This run uses the IHP SG13G2 PDK with a modified .lib file. The gates' delay, capacitance and power values were changed, so the results differ from those of the original IHP SG13G2. The other PDK files (.lef, .gds, wire RC) are unchanged.

## config.mk

```make
export PLATFORM = ihp-sg13g2
export DESIGN_NAME = read_tag_pipe
export DESIGN_NICKNAME = d
export VERILOG_FILES = /design/src/rtl/read_tag_pipe.sv
export SDC_FILE = /design/constraint.sdc
export NUM_CORES = 1
export LEC_CHECK = 0
export BUFFER_PORTS_ARGS = -buffer_cell sg13g2_buf_4
export CAP_MARGIN = 10
export CORE_AREA = 20 20 83 86
export DETAILED_ROUTE_END_ITERATION = 6
export DIE_AREA = 0 0 103 106
export LIB_FILES = /design/modified/sg13g2_stdcell_typ_1p20V_25C.lib
export SYNTH_ARGS = -nofsm -noshare
export SYNTH_HDL_FRONTEND = slang
export SYNTH_SLANG_ARGS = --single-unit
```

## constraint.sdc

```tcl
create_clock -name clk_i -period 0.8 [get_ports clk_i]
set_input_delay 0 -clock clk_i [delete_from_list [all_inputs] [get_ports clk_i]]
set_output_delay 0 -clock clk_i [all_outputs]
set_load 0.01 [all_outputs]
```

## src/rtl/read_tag_pipe.sv

```systemverilog
// Delays a {vld, idx} tag by DEPTH cycles so it lines up with memory read data.
module read_tag_pipe #(
  parameter int DEPTH = 1,
  parameter int IDX_W = 9
) (
  input  logic             clk_i,
  input  logic             rst_ni,
  input  logic             flush_i,
  input  logic             vld_i,
  input  logic [IDX_W-1:0] idx_i,
  output logic             vld_o,
  output logic [IDX_W-1:0] idx_o
);

  logic [DEPTH-1:0]            vld_pipe;
  logic [DEPTH-1:0][IDX_W-1:0] idx_pipe;

  // flush also drops the tag entering this cycle
  always_ff @(posedge clk_i or negedge rst_ni) begin
    if (!rst_ni) begin
      vld_pipe <= '0;
      idx_pipe <= '0;
    end else begin
      for (int s = DEPTH - 1; s > 0; s--) begin
        vld_pipe[s] <= vld_pipe[s-1] & ~flush_i;
        idx_pipe[s] <= idx_pipe[s-1];
      end
      vld_pipe[0] <= vld_i & ~flush_i;
      idx_pipe[0] <= idx_i;
    end
  end

  assign vld_o = vld_pipe[DEPTH-1];
  assign idx_o = idx_pipe[DEPTH-1];

endmodule

```

## ihp-sg13g2_excerpts/config.mk

```make
# Excerpt of ihp-sg13g2/config.mk
# The design's config.mk overrides what is set with ?=.
export DONT_USE_CELLS += \
sg13g2_lgcp_1 \
sg13g2_sighold \
sg13g2_slgcp_1 \
sg13g2_dfrbp_2
export IO_PLACER_V ?= Metal2
export IO_PLACER_H ?= Metal3
export CORE_MARGIN ?= 17.5
export PLACE_DENSITY ?= 0.65
export MIN_ROUTING_LAYER    ?= Metal2
export MAX_ROUTING_LAYER    ?= Metal5
```

## ihp-sg13g2_excerpts/tech.lef

```lef
# Excerpt of ihp-sg13g2/lef/sg13g2_tech.lef
LAYER Metal1
  TYPE ROUTING ;
  DIRECTION HORIZONTAL ;
  PITCH 0.42 ;
  WIDTH 0.16 ;
END Metal1
LAYER Metal2
  TYPE ROUTING ;
  DIRECTION VERTICAL ;
  PITCH 0.48 ;
  WIDTH 0.20 ;
END Metal2
LAYER Metal3
  TYPE ROUTING ;
  DIRECTION HORIZONTAL ;
  PITCH 0.42 ;
  WIDTH 0.20 ;
END Metal3
LAYER Metal4
  TYPE ROUTING ;
  DIRECTION VERTICAL ;
  PITCH 0.48 ;
  WIDTH 0.20 ;
END Metal4
LAYER Metal5
  TYPE ROUTING ;
  DIRECTION HORIZONTAL ;
  PITCH 0.42 ;
  WIDTH 0.20 ;
END Metal5
# Excerpt of ihp-sg13g2/lef/sg13g2_stdcell.lef
SITE CoreSite
  CLASS CORE ;
  SIZE 0.48 BY 3.78 ;
END CoreSite
```

## ihp-sg13g2_excerpts/setRC.tcl

```tcl
# Excerpt of ihp-sg13g2/setRC.tcl
# Resistance in kohm and capacitance in pF, per um of wire. Final timing uses extracted values instead.
set_layer_rc -layer Metal2 -resistance 2.53519E-03 -capacitance 1.69121E-04
set_layer_rc -layer Metal3 -resistance 1.54329E-03 -capacitance 1.82832E-04
set_layer_rc -layer Metal4 -resistance 6.31424E-04 -capacitance 1.66454E-04
set_layer_rc -layer Metal5 -resistance 6.84051E-04 -capacitance 8.57431E-05
set_wire_rc -signal -resistance 2.07259E-03 -capacitance 1.73072E-04
set_wire_rc -clock -resistance 2.48603E-03 -capacitance 1.44812E-04
```

## ihp-sg13g2_excerpts/modified/cells.lib

```liberty
/* modified .lib (not the original values) */
/* An excerpt, not the whole library; the values are the modified ones that the flow read. Cells:
   for some kinds of gate, the type with the most total area after synthesis. It also covers part of
   the worst setup path after synthesis. Delay tables are given for some arcs of that path, cut to
   the rows and columns near its slews and loads. Further tables are examples, with their first few
   index points only. Other cells, attributes and tables are omitted. */
/* /design/modified/sg13g2_stdcell_typ_1p20V_25C.lib (modified) */
library (sg13g2_stdcell_typ_1p20V_25C) {
  delay_model : table_lookup;
  capacitive_load_unit (1,pf);
  leakage_power_unit : "1pW";
  time_unit : "1ns";
  voltage_unit : "1V";
  nom_voltage : 1.2;
  power_lut_template (POWER_7x7ds1) {
    variable_1 : input_transition_time;
    variable_2 : total_output_net_capacitance;
  }
  lu_table_template (TIMING_DELAY_7x7ds1) {
    variable_1 : input_net_transition;
    variable_2 : total_output_net_capacitance;
  }
  power_lut_template (passive_POWER_7x1ds1) {
    variable_1 : input_transition_time;
  }
  cell (sg13g2_dfrbpq_1) {
    area : 48.9888;
    cell_leakage_power : 975.086;
    pin (Q) {
      direction : "output";
      function : "IQ";
      timing () {
        related_pin : "CLK";
        timing_sense : non_unate;
        timing_type : rising_edge;
        cell_rise (TIMING_DELAY_7x7ds1) {
          index_1 ("0.0186, 0.0966, 0.174");
          index_2 ("0.001, 0.0234, 0.039");
          values ( \
            "0.112545, 0.15952, 0.190708", \
            "0.139596, 0.186985, 0.218256", \
            "0.158077, 0.20538, 0.236643" \
          );
        }
      }
    }
    pin (CLK) {
      direction : "input";
      capacitance : 0.00318513;
      rise_capacitance : 0.00341475;
      fall_capacitance : 0.00291724;
      internal_power () {
        rise_power (passive_POWER_7x1ds1) {
          index_1 ("0.0186, 0.0966, 0.174");
          values ( \
            "0.0109363, 0.0105539, 0.01058" \
          );
        }
      }
    }
    pin (D) {
      direction : "input";
      capacitance : 0.00163256;
      rise_capacitance : 0.00162096;
      fall_capacitance : 0.00164418;
    }
    pin (RESET_B) {
      direction : "input";
      capacitance : 0.00584966;
      rise_capacitance : 0.00586108;
      fall_capacitance : 0.00584014;
    }
    ff (IQ,IQN) {
      clear : "RESET_B'";
      clocked_on : "CLK";
      next_state : "D";
    }
  }
  cell (sg13g2_nor2b_2) {
    area : 12.7008;
    cell_leakage_power : 293.502;
    pin (Y) {
      direction : "output";
      function : "!(A+!B_N)";
      timing () {
        related_pin : "B_N";
        timing_sense : positive_unate;
        timing_type : combinational;
        cell_rise (TIMING_DELAY_7x7ds1) {
          index_1 ("0.0186, 0.0966");
          index_2 ("0.001, 0.0468, 0.078");
          values ( \
            "0.0620603, 0.169046, 0.239986", \
            "0.0921014, 0.19918, 0.270346" \
          );
        }
      }
      internal_power () {
        related_pin : "B_N";
        rise_power (POWER_7x7ds1) {
          index_1 ("0.0186, 0.0966, 0.174");
          index_2 ("0.001, 0.0468, 0.078");
          values ( \
            "0.00833955, 0.00881416, 0.00879525", \
            "0.00820346, 0.00866074, 0.00866509", \
            "0.00814452, 0.00861012, 0.00860972" \
          );
        }
      }
    }
    pin (A) {
      direction : "input";
      capacitance : 0.00538807;
      rise_capacitance : 0.00553658;
      fall_capacitance : 0.00523956;
    }
    pin (B_N) {
      direction : "input";
      capacitance : 0.00254645;
      rise_capacitance : 0.00258877;
      fall_capacitance : 0.00250412;
    }
  }
}
```

(results with the modified .lib)
Word-level counts from Yosys, hierarchy flattened --
Cells that the tools add are included.
Cells by class: bitwise gates (word level) 2
Operators by type and width (count):
- AND 1 bit | 1
- inverter 1 bit | 1
Word-level totals: output and inout port bits 10, bits in registers 10, input bits 13, word-level logic and storage cells 4

Depth between registers and ports, before layout --
word-level depth 2, gate-level depth with buffers 1, gate-level depth less buffers 1

Worst setup path after synthesis --
No wires, ideal clock.
path type input to register, start point input port vld_i, end point register vld_pipe (netlist: vld_o), slack 0.660 ns, data arrival time 0.056 ns, stages on the path 1, library setup time 0.083 ns, required time 0.717 ns, buffers on the path 0, cells stage by stage nor2b_2
Between the ends: cells in the longest elaborated chain, start to end 1
Ends and longest elaborated chain:
- start: declaration | RTL line 9 | input logic vld_i,
- AND 1 bit | RTL line 28 | vld_pipe[0] <= vld_i & ~flush_i;
- end signal: indexed assignment | RTL line 25 | vld_pipe[s] <= vld_pipe[s-1] & ~flush_i;
- end: declaration | RTL line 15 | logic [DEPTH-1:0] vld_pipe;
No other way between the ends.

Cells and area after synthesis, for the excerpt's cell types --
Instances and area:
- dfrbpq_1 | count 10, total area 489.9 um^2
- nor2b_2 | count 1, total area 12.7 um^2
- total | count 11, total area 502.6 um^2

Slew, load and delay along the worst setup path after synthesis --
No wires, ideal clock.
Launch: path type input to register, input arrival 0.0000 ns
Arc by arc:
- nor2b_2 | timing arc B_N to Y, transitions rise to rise, input transition 0.0000 ns, load 0.0016 pF, arc delay 0.0564 ns, arrival at the output 0.0564 ns
End of the path: data arrival time 0.0564 ns, required time 0.7166 ns, slack 0.6603 ns

(results with the modified .lib)
==> flow_results.org <==
** Placed design
- Detailed Place HPWL :: between 1000 and 1500 um
- OpenSTA, run right after detailed placement, puts the worst setup slack at roughly 0.37 ns.
- Routability-driven placement finished with a final weighted congestion of 0.554.
- In this run the tool buffered the top-level ports with 22 buffer cells.

** Clock network
- TritonCTS built the clock tree.
- CTS sink cnt :: 10
- After clock tree synthesis, the clock-pin slew on the worst setup and hold paths is 0.06 ns.
- Num CTS Buffers :: 3
- Htree depth :: 1
- After clock tree synthesis, the setup repair step added 0 buffers.
- In this run the deepest clock path goes through 2 buffers.
- The tree is rooted in a buf_2.

** STA
- Highest attainable clock frequency :: roughly 1500 MHz
- Number of pins exceeding their max-slew limit in the final report :: 0
- After layout, the minimum clock period comes to approximately 0.67 ns.
- Summed over all failing endpoints, the final setup total negative slack is 0 ns.
- Post-route fraction of the period consumed by the critical path :: 0.842
- Total setup violations reported at the end of the flow :: 0
- On the final layout, the worst hold slack is ~0.35 ns.
- Worst slew pin tran :: about 0.17 ns
- Pins over their fanout limit :: 0
- Hold violation total from the final report :: 0
- Fin worst setup slack :: between 0.1 and 0.15 ns
- RSZ-0062 raised after global routing :: false
- Headroom to the max-slew limit came out at 0.934.

** Global routing
- Wire length of the first global-routing pass :: 2140 um
- Aggregate global-route resource usage :: 0.0214
- Metal3 is the most crowded layer.
- For this run the aggregate overflow at the end of global routing stands at 0.
- The initial antenna violation count is 0.
- Metal3 Resource Use GR :: 0.0454
- Pin count of the biggest net entering global routing :: 7
- Global Route Metal2 Usage :: 0.0386
- Vias in the first global route :: about 270
- For this run, global-route usage on Metal4 was measured as 0.

** Route
- In this run, the number of DRC markers left after iteration 0 of detailed routing was 4.
- The final route contains around 220 vias.
- DR WL Metal4 :: 0 um
- Detailed Route WL :: about 1600 um
- Using the TritonRoute via totals, the vias-per-cell ratio works out to 4.45.
- The pre-antenna-repair detailed-routing pass consisted of 2 iterations.
- After detailed routing, the average wire length per cell comes to 31.7 um.
- Metal2 wire length :: ~520 um
- After detailed routing, the number of remaining DRC violations is 0.
- Number of antenna-violating nets in the routed design :: 0
- Wire segments on Metal3 add up to between 1000 and 1500 um in the final route.

** Power
- Maximum ir drop on the vdd rail :: 4.51 mV
- Power Dens Cells :: ~910 mW/mm2
- Post-layout total power :: 0.953 mW
- Standby leakage power :: between 400 and 500 nW

** Cells and area
- P&R area growth vs syn :: 109%
- Sequential Area :: 490 um2
- Area of the multi-input gates :: 12.7 um2
- The library cell used most frequently in the layout, excluding fill and tap cells, is buf_4.
- Share of layout cells above drive strength 1 :: 0.531
- Utilization of the core after routing :: 0.279
- At the end of the flow, the number of nets in the layout was 64.
- The filler cells instantiated in the layout total ~250.
- 0 antenna diodes ended up in the layout.
- In the layout the commonest cells are buf_4, dlygate4sd3_1, dfrbpq_1.

** Worst setup path
- The cell family contributing the most delay on the critical path is buffers and inverters.
- Kind of end point of the critical path :: asynchronous set/reset pin
- Data required, critical path :: ~0.88 ns
- Max stage delay on crit path :: around 0.42 ns
- List of cells traversed by the critical path :: dlygate4sd3_1 -> buf_4 -> buf_1
- Total number of cells along the worst setup path :: 3
- Arrival time at the worst endpoint :: approximately 0.75 ns
- Crit Path Category :: in2async
- Crit path buffers/inverters :: 3
- The slowest stage of the critical path is the dlygate4sd3_1 cell.
- Highest fanout seen on the critical path :: 6
- STA classifies the critical path startpoint as an input port.

** Floorplanning
- For this configuration, the core starts out at a cell density of 0.133.
- The floorplan step defined a die boundary enclosing 0.0109 mm2.
- The total area inside the core boundary comes to 0.00377 mm2.
- Tap insertion was completed with 0 tapcells.
- During I/O placement, the number of pins put on the boundary was 23.
- Width of the die :: 103 um
- Std cell rows :: 16
- Measured along the y axis, the die boundary spans ~110 um.

** Status
- Outcome :: completed

** Logic synthesis
- The cell count after synthesis came out at 11.
- Each instance of the synthesized netlist takes up on average around 46 um2.
- Number of storage elements in the synthesis netlist :: 10
- The number of different library cells used by synthesis comes to 2.
- Counting every net in the synthesized netlist gives 24.
- The synthesized netlist occupies a cell area of roughly 500 um2.
- Yosys warning total :: 1
- For this run, the register share of the synthesized area comes to 0.975.

** Flow run
- Max-cap check violation count :: 0

** Hold path
- In this run the most critical hold path is launched from idx_i[3].
- Counting instances, the worst hold path has a depth of 2.
- The path with the worst hold slack has its endpoint at idx_o[3].
- The tightest min-delay check is of the in2reg type.
==> through the flow <==
| step | instance area [um2] | cells |
|---|---|---|
| detailed placement | 829 | 34 |
| CTS | 1050 | 49 |
| floorplan | 503 | 11 |
| global route | 1050 | 49 |
| finish | 1050 | 49 |
| global placement | 829 | 34 |
==> state kept, by name (all words and copies together), names as in the netlist <==
register and flops:
idx_o 9, vld_o 1
==> worst max-delay path by stage <==
stage	from	endpoint	slack, ns
3_3_place_gp	rst_ni	idx_o[7]	0.38
6_report	rst_ni	idx_o[2]	0.13
2_1_floorplan	vld_i	vld_o	0.66
3_5_place_dp	rst_ni	idx_o[2]	0.37
5_1_grt	rst_ni	idx_o[2]	0.12
4_1_cts	rst_ni	idx_o[2]	0.12
==> cell type report <==
cell class              count  share of cell area
flip-flops and latches     10               0.466
multi-input cells           1              0.0121
clock buffers               3              0.0259
repair buffers             35               0.497
==> where the power goes <==
group,switching (mW),internal [mW],total (mW)
Clock,0.0961,0.0684,0.165
Combinational,0.0310,0.0772,0.108
Sequential,0.00600,0.673,0.679
Total,0.133,0.819,0.953
==> cells by family after synthesis <==
kind of cell / share of synthesized area
simple gates: 0.0253
flops: 0.975
==> what timing repair did <==
item	in CTS	in global routing
hold buffers	12	0
setup endpoints to repair	0	0
endpoints found under the hold margin	15	0
gates resized for setup	0	0
==> metal layers <==
layer   vias up  part of all wire
Metal2       99              0.33
Metal1      119                 -
Metal3        0              0.66
Metal4        0                 0
Metal5        -                 0
==> cells in the mapped netlist <==
library cell / number / area (um2)
dfrbpq_1: 10 / 490
nor2b_2: 1 / 12.7
(Power assumes the default switching activity.)
